===== config.mk =====
export PLATFORM = ihp-sg13g2
export DESIGN_NAME = memory_access_flat
export DESIGN_NICKNAME = d
export VERILOG_FILES = /design/src/rtl/memory_access_if.sv /design/src/rtl/memory_access.sv /design/src/flat_wrapper.sv
export SDC_FILE = /design/constraint.sdc
export NUM_CORES = 1
export LEC_CHECK = 0
export BUFFER_PORTS_ARGS = -buffer_cell sg13g2_buf_2
export CORE_MARGIN = 24
export CORE_UTILIZATION = 52
export DETAILED_ROUTE_END_ITERATION = 10
export GPL_TIMING_DRIVEN = 0
export PLACE_DENSITY = 0.77
export SYNTH_ARGS = -nofsm -noshare
export SYNTH_HDL_FRONTEND = slang
export SYNTH_SLANG_ARGS = --single-unit

===== constraint.sdc =====
create_clock -name clk -period 1.44 [get_ports clk]
set_input_delay 0.288 -clock clk [delete_from_list [all_inputs] [get_ports clk]]
set_output_delay 0.288 -clock clk [all_outputs]
set_load 0.05 [all_outputs]

===== src/rtl/memory_access_if.sv =====
// Bundles the execute-side input, data-bus request/response and writeback-side
// output of the memory stage; slave is the stage's view, master is its environment.
interface memory_access_if #(
  parameter int XLEN      = 64,
  parameter int NREG_BITS = 5
);
  logic                 in_valid;
  logic                 in_ready;
  logic [XLEN-1:0]      in_aluout;
  logic [XLEN-1:0]      in_wdata;
  logic [NREG_BITS-1:0] in_dst;
  logic                 in_wen;
  logic                 in_memread;
  logic                 in_memwrite;
  logic [1:0]           in_size;
  logic                 in_unsigned;

  logic                 dreq_valid;
  logic [XLEN-1:0]      dreq_addr;
  logic [1:0]           dreq_size;
  logic [XLEN/8-1:0]    dreq_strobe;
  logic [XLEN-1:0]      dreq_data;
  logic                 dresp_data_ok;
  logic [XLEN-1:0]      dresp_data;

  logic                 out_valid;
  logic                 out_ready;
  logic [NREG_BITS-1:0] out_dst;
  logic                 out_wen;
  logic [XLEN-1:0]      out_writedata;
  logic                 out_misalign;

  modport slave (
    input  in_valid, in_aluout, in_wdata, in_dst, in_wen, in_memread, in_memwrite,
    input  in_size, in_unsigned,
    output in_ready,
    output dreq_valid, dreq_addr, dreq_size, dreq_strobe, dreq_data,
    input  dresp_data_ok, dresp_data,
    output out_valid, out_dst, out_wen, out_writedata, out_misalign,
    input  out_ready
  );

  modport master (
    output in_valid, in_aluout, in_wdata, in_dst, in_wen, in_memread, in_memwrite,
    output in_size, in_unsigned,
    input  in_ready,
    input  dreq_valid, dreq_addr, dreq_size, dreq_strobe, dreq_data,
    output dresp_data_ok, dresp_data,
    input  out_valid, out_dst, out_wen, out_writedata, out_misalign,
    output out_ready
  );
endinterface


===== src/rtl/memory_access.sv =====
// Pipeline memory stage: one data-bus transaction per load/store, registered result to writeback.
// Optional MEM_MISALIGN_CHECK_EN traps misaligned accesses instead of issuing them.
module memory_access #(
  parameter int XLEN      = 64,
  parameter int NREG_BITS = 5
) (
  input  logic            clk,
  input  logic            reset,
  memory_access_if.slave  bus
);
  localparam int STRB = XLEN / 8;
  localparam int OFFW = $clog2(STRB);

  localparam logic [0:0] ST_IDLE = 1'b0;
  localparam logic [0:0] ST_REQ  = 1'b1;

  function automatic logic [STRB-1:0] f_strobe(input logic [1:0] size, input logic [OFFW-1:0] off);
    logic [STRB-1:0] m;
    m = '0;
    for (int i = 0; i < STRB; i++) begin
      m[i] = (i < (32'sd1 <<< size));
    end
    return m << off;
  endfunction

  function automatic logic [XLEN-1:0] f_load(input logic [XLEN-1:0] data, input logic [OFFW-1:0] off,
                                              input logic [1:0] size, input logic uns);
    logic [XLEN-1:0] raw;
    logic [XLEN-1:0] res;
    raw = data >> {off, 3'b000};
    case (size)
      2'd0:    res = {{(XLEN-8){raw[7] & ~uns}}, raw[7:0]};
      2'd1:    res = {{(XLEN-16){raw[15] & ~uns}}, raw[15:0]};
      2'd2:    res = {{(XLEN-32){raw[31] & ~uns}}, raw[31:0]};
      default: res = raw;
    endcase
    return res;
  endfunction

  logic [0:0]           r_state;
  logic                 r_out_valid;
  logic [NREG_BITS-1:0] r_out_dst;
  logic                 r_out_wen;
  logic [XLEN-1:0]      r_out_writedata;
  logic                 r_out_misalign;
  logic                 r_dreq_valid;
  logic [XLEN-1:0]      r_dreq_addr;
  logic [1:0]           r_dreq_size;
  logic [STRB-1:0]      r_dreq_strobe;
  logic [XLEN-1:0]      r_dreq_data;
  logic [NREG_BITS-1:0] r_ld_dst;
  logic                 r_ld_wen;
  logic                 r_ld_is_load;
  logic                 r_ld_unsigned;
  logic [1:0]           r_ld_size;
  logic [OFFW-1:0]      r_ld_off;

  logic                 w_in_ready;
  logic                 w_accept;
  logic                 w_is_mem;
  logic                 w_misalign;
  logic [OFFW-1:0]      w_off;

`ifdef MEM_MISALIGN_CHECK_EN
  function automatic logic f_misaligned(input logic [2:0] addr_lo, input logic [1:0] size);
    logic r;
    case (size)
      2'd0:    r = 1'b0;
      2'd1:    r = addr_lo[0];
      2'd2:    r = |addr_lo[1:0];
      default: r = |addr_lo[2:0];
    endcase
    return r;
  endfunction

  assign w_misalign = f_misaligned(bus.in_aluout[2:0], bus.in_size);
`else
  assign w_misalign = 1'b0;
`endif

  assign w_in_ready = (r_state == ST_IDLE) && (!r_out_valid || bus.out_ready);
  assign w_accept   = bus.in_valid && w_in_ready;
  assign w_is_mem   = bus.in_memread || bus.in_memwrite;
  assign w_off      = bus.in_aluout[OFFW-1:0];

  // Stage FSM, bus request registers and writeback result register
  always_ff @(posedge clk) begin
    if (!reset) begin
      r_state         <= ST_IDLE;
      r_out_valid     <= 1'b0;
      r_out_dst       <= '0;
      r_out_wen       <= 1'b0;
      r_out_writedata <= '0;
      r_out_misalign  <= 1'b0;
      r_dreq_valid    <= 1'b0;
      r_dreq_addr     <= '0;
      r_dreq_size     <= 2'd0;
      r_dreq_strobe   <= '0;
      r_dreq_data     <= '0;
      r_ld_dst        <= '0;
      r_ld_wen        <= 1'b0;
      r_ld_is_load    <= 1'b0;
      r_ld_unsigned   <= 1'b0;
      r_ld_size       <= 2'd0;
      r_ld_off        <= '0;
    end else begin
      case (r_state)
        ST_IDLE: begin
          if (w_accept && w_is_mem && !w_misalign) begin
            r_state       <= ST_REQ;
            r_dreq_valid  <= 1'b1;
            r_dreq_addr   <= bus.in_aluout;
            r_dreq_size   <= bus.in_size;
            r_dreq_strobe <= bus.in_memwrite ? f_strobe(bus.in_size, w_off) : '0;
            r_dreq_data   <= bus.in_memwrite ? (bus.in_wdata << {w_off, 3'b000}) : '0;
            r_ld_dst      <= bus.in_dst;
            r_ld_wen      <= bus.in_wen;
            r_ld_is_load  <= bus.in_memread;
            r_ld_unsigned <= bus.in_unsigned;
            r_ld_size     <= bus.in_size;
            r_ld_off      <= w_off;
            r_out_valid   <= 1'b0;
          end else if (w_accept) begin
            // ALU result, or a trapped misaligned access reporting its address
            r_out_valid     <= 1'b1;
            r_out_dst       <= bus.in_dst;
            r_out_wen       <= w_misalign ? 1'b0 : bus.in_wen;
            r_out_writedata <= bus.in_aluout;
            r_out_misalign  <= w_misalign;
          end else if (bus.out_ready) begin
            r_out_valid <= 1'b0;
          end else begin
            r_out_valid <= r_out_valid;
          end
        end
        ST_REQ: begin
          if (bus.dresp_data_ok) begin
            r_state         <= ST_IDLE;
            r_dreq_valid    <= 1'b0;
            r_out_valid     <= 1'b1;
            r_out_dst       <= r_ld_dst;
            r_out_wen       <= r_ld_is_load && r_ld_wen;
            r_out_writedata <= r_ld_is_load ? f_load(bus.dresp_data, r_ld_off, r_ld_size, r_ld_unsigned) : '0;
            r_out_misalign  <= 1'b0;
          end else if (bus.out_ready) begin
            r_out_valid <= 1'b0;
          end else begin
            r_out_valid <= r_out_valid;
          end
        end
        default: begin
          r_state      <= ST_IDLE;
          r_dreq_valid <= 1'b0;
          r_out_valid  <= 1'b0;
        end
      endcase
    end
  end

  assign bus.in_ready      = w_in_ready;
  assign bus.dreq_valid    = r_dreq_valid;
  assign bus.dreq_addr     = r_dreq_addr;
  assign bus.dreq_size     = r_dreq_size;
  assign bus.dreq_strobe   = r_dreq_strobe;
  assign bus.dreq_data     = r_dreq_data;
  assign bus.out_valid     = r_out_valid;
  assign bus.out_dst       = r_out_dst;
  assign bus.out_wen       = r_out_wen;
  assign bus.out_writedata = r_out_writedata;
  assign bus.out_misalign  = r_out_misalign;
endmodule

===== src/flat_wrapper.sv =====
// flat-port wrapper written by rule: the top's interface ports become plain ports
module memory_access_flat 
#(
  parameter int XLEN      = 64,
  parameter int NREG_BITS = 5
)
  (clk, reset, bus_in_valid, bus_in_aluout, bus_in_wdata, bus_in_dst, bus_in_wen, bus_in_memread, bus_in_memwrite, bus_in_size, bus_in_unsigned, bus_in_ready, bus_dreq_valid, bus_dreq_addr, bus_dreq_size, bus_dreq_strobe, bus_dreq_data, bus_dresp_data_ok, bus_dresp_data, bus_out_valid, bus_out_dst, bus_out_wen, bus_out_writedata, bus_out_misalign, bus_out_ready);
  memory_access_if #(.XLEN(XLEN), .NREG_BITS(NREG_BITS)) bus_i ();
  input  logic clk;
  input  logic reset;
  input wire logic [$bits(bus_i.in_valid)-1:0] bus_in_valid;
  input wire logic [$bits(bus_i.in_aluout)-1:0] bus_in_aluout;
  input wire logic [$bits(bus_i.in_wdata)-1:0] bus_in_wdata;
  input wire logic [$bits(bus_i.in_dst)-1:0] bus_in_dst;
  input wire logic [$bits(bus_i.in_wen)-1:0] bus_in_wen;
  input wire logic [$bits(bus_i.in_memread)-1:0] bus_in_memread;
  input wire logic [$bits(bus_i.in_memwrite)-1:0] bus_in_memwrite;
  input wire logic [$bits(bus_i.in_size)-1:0] bus_in_size;
  input wire logic [$bits(bus_i.in_unsigned)-1:0] bus_in_unsigned;
  output wire logic [$bits(bus_i.in_ready)-1:0] bus_in_ready;
  output wire logic [$bits(bus_i.dreq_valid)-1:0] bus_dreq_valid;
  output wire logic [$bits(bus_i.dreq_addr)-1:0] bus_dreq_addr;
  output wire logic [$bits(bus_i.dreq_size)-1:0] bus_dreq_size;
  output wire logic [$bits(bus_i.dreq_strobe)-1:0] bus_dreq_strobe;
  output wire logic [$bits(bus_i.dreq_data)-1:0] bus_dreq_data;
  input wire logic [$bits(bus_i.dresp_data_ok)-1:0] bus_dresp_data_ok;
  input wire logic [$bits(bus_i.dresp_data)-1:0] bus_dresp_data;
  output wire logic [$bits(bus_i.out_valid)-1:0] bus_out_valid;
  output wire logic [$bits(bus_i.out_dst)-1:0] bus_out_dst;
  output wire logic [$bits(bus_i.out_wen)-1:0] bus_out_wen;
  output wire logic [$bits(bus_i.out_writedata)-1:0] bus_out_writedata;
  output wire logic [$bits(bus_i.out_misalign)-1:0] bus_out_misalign;
  input wire logic [$bits(bus_i.out_ready)-1:0] bus_out_ready;
  assign bus_i.in_valid = bus_in_valid;
  assign bus_i.in_aluout = bus_in_aluout;
  assign bus_i.in_wdata = bus_in_wdata;
  assign bus_i.in_dst = bus_in_dst;
  assign bus_i.in_wen = bus_in_wen;
  assign bus_i.in_memread = bus_in_memread;
  assign bus_i.in_memwrite = bus_in_memwrite;
  assign bus_i.in_size = bus_in_size;
  assign bus_i.in_unsigned = bus_in_unsigned;
  assign bus_in_ready = bus_i.in_ready;
  assign bus_dreq_valid = bus_i.dreq_valid;
  assign bus_dreq_addr = bus_i.dreq_addr;
  assign bus_dreq_size = bus_i.dreq_size;
  assign bus_dreq_strobe = bus_i.dreq_strobe;
  assign bus_dreq_data = bus_i.dreq_data;
  assign bus_i.dresp_data_ok = bus_dresp_data_ok;
  assign bus_i.dresp_data = bus_dresp_data;
  assign bus_out_valid = bus_i.out_valid;
  assign bus_out_dst = bus_i.out_dst;
  assign bus_out_wen = bus_i.out_wen;
  assign bus_out_writedata = bus_i.out_writedata;
  assign bus_out_misalign = bus_i.out_misalign;
  assign bus_i.out_ready = bus_out_ready;
  memory_access #(.XLEN(XLEN), .NREG_BITS(NREG_BITS)) u_core (.clk(clk), .reset(reset), .bus(bus_i));
endmodule

==> results of run 1 <==
sequential cells by signal (all words and copies together), names as in the netlist:
name	cells
u_core.bus.dreq_data	64
u_core.bus.dreq_strobe	8
u_core.r_ld_wen	1
u_core.bus.out_valid	1
u_core.bus.dreq_size	2
u_core.bus.out_wen	1
u_core.r_ld_dst	5
u_core.bus.out_dst	5
u_core.bus.dreq_valid	1
u_core.r_ld_off	2
u_core.bus.dreq_addr	62
u_core.bus.out_writedata	64
u_core.r_ld_is_load	1
u_core.r_state	1
u_core.r_ld_unsigned	1
cells in the mapped netlist (9+ instances only):
library cell,instances,share of area [%]
nor4_1,9,0.40
and2_1,31,1.2
buf_2,40,1.5
mux4_1,25,3.9
nand2b_1,13,0.48
a21oi_1,127,4.7
a221oi_1,108,6.4
mux2_1,158,12
nor2b_1,71,2.6
a22oi_1,61,2.7
o21ai_1,88,3.3
buf_1,97,2.9
nor3_1,33,1.2
inv_1,9,0.20
nand2_1,213,6.3
buf_4,10,0.59
dfrbpq_1,219,44
nor2_1,122,3.6
timing repair:
action	CTS	global route
setup buffers	29	23
hold buffers	0	0
endpoints found under the setup margin	199	192
pin swaps	38	48
gates cloned	0	0
resized for setup	199	114
per-layer routing:
metal | GRT usage [%] | vias up | share of wire, %
Metal4 | 2.94 | 99 | 12
Metal2 | 36.6 | 7323 | 42
Metal3 | 27.0 | 1174 | 46
Metal1 | - | 6977 | -
Metal5 | 0.0842 | - | 0.59
final cells by class:
type                       instances  share of cell area [%]
timing repair buffer             598                    18.7
inverter                           9                   0.144
sequential                       219                    31.5
tie                              220                    4.68
clock buffer                      34                    4.20
multi-input combinational       1085                    36.1
buffer                           148                    4.68
worst paths after layout:
kind	start	endpoint	slack (ns)	cells past startpoint
worst max-delay path	u_core.r_ld_off[1]	u_core.bus.out_writedata[29]	-0.24	10
worst min-delay path	bus_in_aluout[53]	u_core.bus.dreq_addr[53]	0.15	3
worst max register to register	u_core.r_ld_off[1]	u_core.bus.out_writedata[29]	-0.24	10
worst min register to register	u_core.bus.dreq_addr[63]	u_core.bus.dreq_addr[63]	0.30	2
power breakdown:
part	switching (mW)	internal (mW)	total (mW)
Clock	1.86	3.16	5.02
Combinational	2.32	1.60	3.92
Sequential	0.135	8.71	8.84
stage by stage:
step	hold slack (ns)	worst slack, ns	setup TNS (ns)
after CTS	0.134	-0.0340	-0.219
after global placement	0.286	-0.210	-19.42
after detailed placement	0.289	-0.785	-117.61
after global routing	0.128	-0.251	-8.15
final	0.147	-0.241	-6.48
after floorplan	0.278	0.0280	0
logic make-up (layout without fill, tap and decap cells):
logic type,Yosys count,after routing,share of synthesized area [%]
and+or+nand+nor,516,516,17.0
AOI/OAI and AO/OA,385,385,17.2
DFF,219,219,44.0
muxes,184,184,15.7
buffers and inverters,164,789,6.03
other,2,220,0.0595
worst register-to-register path: cells and delay by family (launching register included):
| kind | cells | stage delay [ns] |
|---|---|---|
| DFF | 1 | 0.25 |
| AOI/OAI and AO/OA | 1 | 0.11 |
| muxes | 2 | 0.39 |
| and+or+nand+nor | 2 | 0.29 |
| buffers and inverters | 5 | 0.47 |
==> key figures, run 1 <==
Finish
  – Final Util: 74.5%
  – Most frequent cells in the layout: buf_2, tiehi, dfrbpq_1, nand2_1, buf_1
  – Design Area, Final: about 34000 um^2
  – Area Overhead vs Synth: 39.8%
  – Commonest non-fill, non-tap cell in the layout: buf_2
  – Antenna cells: 0
  – Multi-input logic area: about 12000 um^2
  – FILL cells: 2035
  – Fin cells: 2313
  – Number of nets in the layout: approximately 2500
  – Share of layout cells above drive strength 1: 29.1%
  – Reg area: 10700 um^2

Timing
  – Final clock skew: ~0.022 ns
  – RSZ-0062 raised after global routing: yes
  – Worst-Margin Slew: approximately 0.43 ns
  – Max-fanout violation count: 0
  – Max-slew violations: 0
  – Worst Setup Slack, final: -0.241 ns
  – Tmin final: approximately 1.7 ns
  – Setup violators final: 54
  – Final Hold Vio Count: 0
  – FMAX: about 590 MHz
  – Tcrit/Tclk final: 117%
  – Worst-case headroom to the max-slew limit: 83.0%

Place
  – Dpl hpwl: 74600 um
  – Placed inst area: roughly 31000 um^2
  – Routability cong.: between 0.5 and 0.6
  – Buffers on Ports: 413
  – Placed Cells incl. Taps: around 2200

Die
  – Die area: between 70000 and 80000 um^2
  – Ports: 420
  – Die span in y: about 260 um
  – Num rows: 56
  – Tapcell Cnt: 0
  – Core Area: approximately 46000 um^2
  – Die X: 265 um
  – Initial core utilization: a little over half

Worst setup path
  – CP bufs+invs: 5
  – Crit-path slowest cell: dfrbpq_2
  – CP Launch Type: flop
  – Worst setup EP type: flop
  – Crit path DAT: 1.85 ns
  – Cell breakdown of the critical path: buf_1 -> mux2_1 -> mux4_1 -> and2_2 -> buf_8 -> buf_16 -> nor3_2 -> buf_8 -> buf_16 -> a221oi_1
  – Maximum fanout along the worst path: 8
  – Max stage delay on crit path: ~0.25 ns
  – WS Path Type: flop to flop
  – CP required: 1.61 ns
  – Crit-path leading delay family: buffers and inverters

Routing
  – Routed len/inst: ~40 um
  – Metal3 wire length: 41900 um
  – DRT Pass-1 Iters: 5
  – Via Count: between 15000 and 20000
  – Antenna viol nets, final: 0
  – Final WL: roughly 90000 um
  – WL Metal4: 10700 um
  – Metal2 wire length: roughly 39000 um
  – Initial drt markers: approximately 1700
  – Drc violations: 0
  – Vias per cell: between 6 and 7

Global route
  – GRT Overall Usage: 16.4%
  – Largest net degree at the start of global routing: 9
  – Initial antenna violation count: 0
  – GRT overflow: 0
  – First-pass GRT wire length: 126000 um
  – Vias in the first global route: 15300

Clocking
  – Maximum clock insertion buffer count: 3
  – H-tree Lvls: 2
  – Clock tree sinks: approximately 220
  – CTS tree: done
  – Reg clk slew, reported paths: 0.03 ns
  – CTS Buf Count: 33
  – Latest clock arrival within the worst-skew pair: ~0.32 ns
  – CTS Root Cell: buf_8

Pwr
  – Maximum vdd drop: between 8 and 9 mV
  – P per Cell Area: between 500 and 600 nW/um^2
  – Overall power: 17.8 mW
  – Leakage: between 900 and 1000 nW

Yosys
  – Distinct cells, synth: 36
  – Yosys reg bits: approximately 220
  – Sequential-to-total area share from yosys stat: ~44%
  – Synth Cell Area: about 24000 um^2
  – Mean area per synthesized cell: between 15 and 20 um^2
  – Syn Inst Count: approximately 1500
  – Yosys warning total: 1
  – Post-synth top flop: dfrbpq_1

Hold path
  – Hold/Removal Path Class: primary input to flop

Flow run
  – Max Cap Viol: 0

Status
  – Failing checks: setup timing
  – Status: finished with violations
Note: power is estimated with default switching activity, not from simulation.
==> inputs of run 2 (changes only) <==
- clock period: 1.44 -> 1.9 ns (I/O delays scaled with it)
==> run 2 against run 1 <==
Effect of this change:
- the flow still finishes with violations (setup timing)
- power shrank 26%
- global-route usage shrank 0.42 points
- flip-flop and latch count is the same
- highest routed layer unchanged
- combinational power shrank 34%
- worst hold slack gained 0.098 ns
- largest power group unchanged
- die area is the same
- sequential share of layout area grew 1.8 points
- utilization shrank 4.1 points
- routed wire length shrank 3.4%
==> key figures, run 2 (synthesized netlist as in run 1, its figures left out) <==
Clocking
  – Reg clk slew, reported paths: ~0.03 ns
  – Maximum clock insertion buffer count: 3
  – CTS Buf Count: 33
  – CTS tree: done
  – Clock tree sinks: roughly 220
  – CTS Root Cell: buf_8
  – H-tree Lvls: 2
  – Latest clock arrival within the worst-skew pair: 0.31 ns

Die
  – Die span in y: 265 um
  – Initial core utilization: 53.3%
  – Tapcell Cnt: 0
  – Die X: roughly 260 um
  – Num rows: 56
  – Die area: ~70000 um^2
  – Core Area: ~46000 um^2
  – Ports: 420

Worst setup path
  – Crit-path leading delay family: buffers and inverters
  – Reg2reg end: u_core.bus.out_writedata[11]
  – CP Launch Type: flop
  – Crit-path slowest cell: nor4_1
  – Max stage delay on crit path: slightly below 0.3 ns
  – Worst r2r src: u_core.r_ld_off[1]
  – Crit path DAT: 2.08 ns
  – Worst-case reg-to-reg path depth: 10
  – Worst setup EP type: flop
  – Maximum fanout along the worst path: 8
  – R2R Setup Slk: -0.001 ns
  – CP required: 2.08 ns
  – Top cell by count, worst path: buf_2
  – WS Path Type: flop to flop
  – Cell breakdown of the critical path: buf_16 -> buf_8 -> buf_1 -> buf_2 -> buf_2 -> mux2_1 -> nor2_1 -> nor4_1 -> o21ai_1 -> a21oi_1
  – CP bufs+invs: 5

Finish
  – Most frequent cells in the layout: buf_2, tiehi, dfrbpq_1, nand2_1, buf_1
  – Area Overhead vs Synth: 32.2%
  – Antenna cells: 0
  – Share of layout cells above drive strength 1: between 20% and 30%
  – Design Area, Final: 32300 um^2
  – Number of nets in the layout: 2481
  – FILL cells: ~2200
  – Fin cells: between 2000 and 2500
  – Commonest non-fill, non-tap cell in the layout: buf_2

Routing
  – Via Count: between 15000 and 20000
  – Initial drt markers: 1457
  – Final WL: 88700 um
  – Routed len/inst: 39.0 um
  – Vias per cell: about 6.6
  – DRT Pass-1 Iters: 7
  – Antenna viol nets, final: 0
  – Drc violations: 0

Hold path
  – Hold/Removal Path Class: primary input to flop
  – Worst Hold Endpoint: u_core.bus.dreq_addr[41]
  – WHS Path Cells: 3
  – Hold path startpoint: bus_in_aluout[41]

Pwr
  – Maximum vdd drop: between 9 and 10 mV
  – Switching fraction of total power: between 20% and 30%
  – Logic gate share of total power: 19.8%
  – Overall power: between 10 and 15 mW
  – P per Cell Area: just over 400 nW/um^2
  – Cell-internal power: a little under 10 mW
  – Clock power frac: about 29%
  – Seq pwr share: 51.2%
  – Psw: between 3 and 4 mW
  – Leakage: roughly 1100 nW

Timing
  – Hold WS: 0.245 ns
  – Setup violators final: 1
  – Max-fanout violation count: 0
  – Worst Setup Slack, final: -0.00118 ns
  – Final Hold Vio Count: 0
  – FMAX: ~530 MHz
  – Final clock skew: roughly 0.012 ns
  – RSZ-0062 raised after global routing: no
  – Max-slew violations: 0
  – Worst-case headroom to the max-slew limit: between 80% and 90%
  – Worst-Margin Slew: between 0.4 and 0.5 ns
  – Tcrit/Tclk final: 100%
  – Tmin final: 1.90 ns

Place
  – Placed Cells incl. Taps: around 2200
  – Placed inst area: 30700 um^2
  – Buffers on Ports: approximately 410
  – Routability cong.: roughly 0.61
  – Dpl hpwl: 75000 um

Status
  – Status: finished with violations
  – Failing checks: setup timing

Global route
  – Vias in the first global route: 14900
  – GRT overflow: 0
  – First-pass GRT wire length: approximately 120000 um
  – Initial antenna violation count: 0
  – GRT Overall Usage: 15.9%
  – Largest net degree at the start of global routing: 9

Flow run
  – Max Cap Viol: 0
[run 2: changes by cell type in the layout (fill, tap and decap cells not counted), sizes merged]
cell and delta:
buf -41
[run 2: worst max-delay path by stage]
| stage | start | to | slack [ns] | depth (start not counted) |
|---|---|---|---|---|
| 6_report | u_core.r_ld_off[1] | u_core.bus.out_writedata[11] | -0.001 | 10 |
| 5_1_grt | bus_in_aluout[0] | u_core.bus.dreq_data[60] | 0.002 | 10 |
| 4_1_cts | u_core.r_ld_off[1] | u_core.bus.out_writedata[12] | 0.005 | 10 |
| 3_5_place_dp | bus_in_memwrite | u_core.bus.out_writedata[24] | -0.43 | 13 |
| 3_3_place_gp | bus_dresp_data[55] | u_core.bus.out_writedata[29] | 0.12 | 8 |
| 2_1_floorplan | u_core.r_ld_off[1] | u_core.bus.out_writedata[28] | 0.38 | 8 |
[run 2: what timing repair did]
item	CTS	global route
hold buffers	0	0
setup endpoints to repair	66	97
pin swaps	1	1
endpoints found under the hold margin	0	0
gates resized for setup	14	22
setup buffers	1	0
[run 2: through the flow]
step | setup TNS [ns] | utilization [%] | worst slack (ns)
detailed placement | -40.89 | 67.0 | -0.427
global route | 0 | 70.4 | 0.00185
CTS | 0 | 70.2 | 0.00526
global placement | 0 | 64.9 | 0.118
floorplan | 0 | - | 0.385
finish | -0.00118 | 70.4 | -0.00118
[run 2: final cells by class]
type	count	area (um^2)	area share (%)
buffer	155	1430	4.44
clock buffer	34	1430	4.44
inverter	9	49.0	0.152
multi-input combinational	1085	12200	37.8
sequential	219	10700	33.3
tie	220	1600	4.95
timing repair buffer	550	4810	14.9
[run 2: worst reg2reg max path, stage delays in order (launching register included)]
cell and delay (ns):
dfrbpq_1 0.22, buf_16 0.10, buf_8 0.07, buf_1 0.16, buf_2 0.15, buf_2 0.16
mux2_1 0.23, nor2_1 0.07, nor4_1 0.29, o21ai_1 0.23, a21oi_1 0.11
[run 2: routing by layer]
metal   routed length, um  track usage, %  share of wire [%]  vias up
Metal5                490           0.168               0.55        -
Metal1                  -               -                  -     6880
Metal3              42100            27.0                 47      998
Metal2              38100            35.7                 43     7163
Metal4               8010            1.85                9.0       52
[run 2: power by group through the flow]
stage / Clock (mW) / Sequential (mW) / Combinational (mW)
after global routing: 3.93 / 6.71 / 2.73
after floorplan: 0 / 7.15 / 1.11
after detailed placement: 0 / 6.75 / 2.50
final: 3.80 / 6.70 / 2.59
after CTS: 3.77 / 6.70 / 2.52
after global placement: 0 / 6.73 / 2.34
==> inputs of run 3 (changes only) <==
- CELL_PAD_IN_SITES_DETAIL_PLACEMENT: not set -> 0
- CELL_PAD_IN_SITES_GLOBAL_PLACEMENT: not set -> 1
- CORE_UTILIZATION: 52 -> 42
- PLACE_DENSITY: 0.77 -> 0.79
==> run 3 against run 2 <==
Effect of this change:
- the flow now finishes without violations
- sequential power about the same
- first-iteration DRC count down 11%
- worst hold slack better by 0.0023 ns
- critical path depth unchanged
- final area is essentially flat
- highest routed layer unchanged
- power rose by 0.20%
- register-to-register slack improved by 0.09 ns
- utilization shrank 14 points
- fmax increased by 1.9%
==> key figures, run 3 (synthesized netlist as in run 1, its figures left out) <==
Status
  – Status: completed

Worst setup path
  – Top cell by count, worst path: buf_1
  – CP bufs+invs: 7
  – Worst setup EP type: flop
  – Reg2reg end: u_core.bus.out_writedata[3]
  – CP required: 2.09 ns
  – CP Launch Type: primary input
  – WS Path Type: primary input to flop
  – Cell breakdown of the critical path: buf_1 -> buf_2 -> buf_1 -> buf_2 -> buf_1 -> buf_2 -> buf_1 -> mux4_1 -> a22oi_1 -> nor2_1
  – Crit-path slowest cell: buf_1
  – Maximum fanout along the worst path: 8
  – Crit path DAT: 2.05 ns
  – Worst-case reg-to-reg path depth: 9
  – Crit-path leading delay family: buffers and inverters
  – Worst r2r src: u_core.r_ld_off[0]
  – Max stage delay on crit path: approximately 0.30 ns
  – R2R Setup Slk: ~0.090 ns

Routing
  – Initial drt markers: 1290
  – Final WL: slightly above 90000 um
  – DRT Pass-1 Iters: 5
  – Vias per cell: about 6.4
  – Drc violations: 0
  – Routed len/inst: a little over 40 um
  – Via Count: between 10000 and 15000
  – Antenna viol nets, final: 0

Global route
  – Largest net degree at the start of global routing: 9
  – First-pass GRT wire length: 127000 um
  – GRT Overall Usage: between 10 and 15%
  – Vias in the first global route: about 15000
  – GRT overflow: 0
  – Initial antenna violation count: 0

Clocking
  – Maximum clock insertion buffer count: 3
  – CTS Root Cell: buf_8
  – Reg clk slew, reported paths: 0.03 ns
  – CTS Buf Count: 33
  – H-tree Lvls: 2
  – Latest clock arrival within the worst-skew pair: around 0.32 ns
  – Clock tree sinks: approximately 220
  – CTS tree: done

Hold path
  – Hold/Removal Path Class: primary input to flop
  – Worst Hold Endpoint: u_core.bus.dreq_addr[17]
  – Hold path startpoint: bus_in_aluout[17]
  – WHS Path Cells: 3

Finish
  – Fin cells: ~2300
  – Share of layout cells above drive strength 1: approximately a quarter
  – Reg area: roughly 11000 um^2
  – Design Area, Final: around 32000 um^2
  – Commonest non-fill, non-tap cell in the layout: buf_2
  – Multi-input logic area: ~12000 um^2
  – Number of nets in the layout: roughly 2500
  – Area Overhead vs Synth: 32.3%
  – Antenna cells: 0
  – FILL cells: 3293
  – Most frequent cells in the layout: buf_2, tiehi, dfrbpq_1, nand2_1, buf_1

Die
  – Die X: 289 um
  – Ports: 420
  – Die area: between 80000 and 90000 um^2
  – Num rows: 63
  – Tapcell Cnt: 0
  – Initial core utilization: around 43%
  – Core Area: 57400 um^2
  – Die span in y: 289 um

Place
  – Buffers on Ports: 413
  – Routability cong.: between 0.5 and 0.6
  – Placed inst area: 30700 um^2
  – Placed Cells incl. Taps: around 2200
  – Dpl hpwl: 78200 um

Timing
  – Setup violators final: 0
  – Max-fanout violation count: 0
  – Tmin final: about 1.9 ns
  – Worst-Margin Slew: ~0.41 ns
  – Final Hold Vio Count: 0
  – Tcrit/Tclk final: 98.2%
  – Final clock skew: 0.0155 ns
  – Worst-case headroom to the max-slew limit: between 80% and 90%
  – FMAX: between 500 and 600 MHz
  – Max-slew violations: 0

Flow run
  – Max Cap Viol: 0

Pwr
  – Leakage: 1730 nW
  – Maximum vdd drop: between 10 and 15 mV
  – P per Cell Area: between 400 and 500 nW/um^2
## run 3: cell types whose count changed in the layout (fill, tap and decap cells not counted)
cell and change:
buf_1 +6, nor4_1 +2, nor4_2 -2, buf_8 +1, buf_2 +1, buf_4 -2
## run 3: what timing repair did
| action | CTS | global route |
|---|---|---|
| resized for setup | 14 | 17 |
| cloned | 0 | 0 |
| setup buffers | 3 | 5 |
| endpoints found under the setup margin | 63 | 80 |
| hold buffers | 0 | 0 |
| pin swaps | 1 | 3 |
## run 3: metal layers
metal   vias up  routed length (um)  part of all wire (%)  track usage [%]
Metal1     6892                   -                     -                -
Metal4       30                6220                   6.8             1.20
Metal5        -                 431                  0.47            0.118
Metal3      734               44700                    49             24.4
Metal2     6886               40600                    44             30.6
## run 3: how the worst max path moves through the flow
stage | startpoint | end | slack [ns] | cells past startpoint
after floorplan | u_core.r_ld_off[1] | u_core.bus.out_writedata[28] | 0.38 | 8
after global placement | bus_dresp_data[63] | u_core.bus.out_writedata[29] | 0.05 | 8
after detailed placement | bus_in_memwrite | u_core.bus.dreq_addr[61] | -0.38 | 10
after CTS | u_core.bus.out_valid | u_core.bus.dreq_addr[55] | 0.02 | 10
after global routing | u_core.bus.out_valid | u_core.bus.out_writedata[41] | -0.000004 | 12
final | bus_in_aluout[0] | u_core.bus.dreq_data[59] | 0.03 | 10
## run 3: power by group
| part | switching [mW] | internal [mW] | total, mW |
|---|---|---|---|
| Combinational | 1.67 | 0.922 | 2.59 |
| Sequential | 0.101 | 6.60 | 6.70 |
| Clock | 1.42 | 2.40 | 3.82 |
## run 3: final cells by class
type	count	area share, %
multi-input combinational	1085	37.7
sequential	219	33.2
timing repair buffer	556	15.1
tie	220	4.95
clock buffer	34	4.44
buffer	155	4.42
inverter	9	0.152
## run 3: per-stage QoR
stage	worst slack (ns)	setup TNS [ns]	util [%]	power [mW]	hold WS [ns]
after floorplan	0.385	0	-	8.26	0.278
after global placement	0.0520	0	51.8	9.13	0.285
after detailed placement	-0.381	-36.80	53.5	9.28	0.289
after CTS	0.0235	0	56.1	13.1	0.212
after global routing	-0.00000400	-0.00000400	56.3	13.5	0.211
final	0.0335	0	56.3	13.1	0.247
## run 3: worst register-to-register path: cells and delay by family (launching register included)
kind	cells	stage delay [ns]
muxes	1	0.30
AOI/OAI and AO/OA	2	0.17
DFF	1	0.25
buffers and inverters	6	0.95
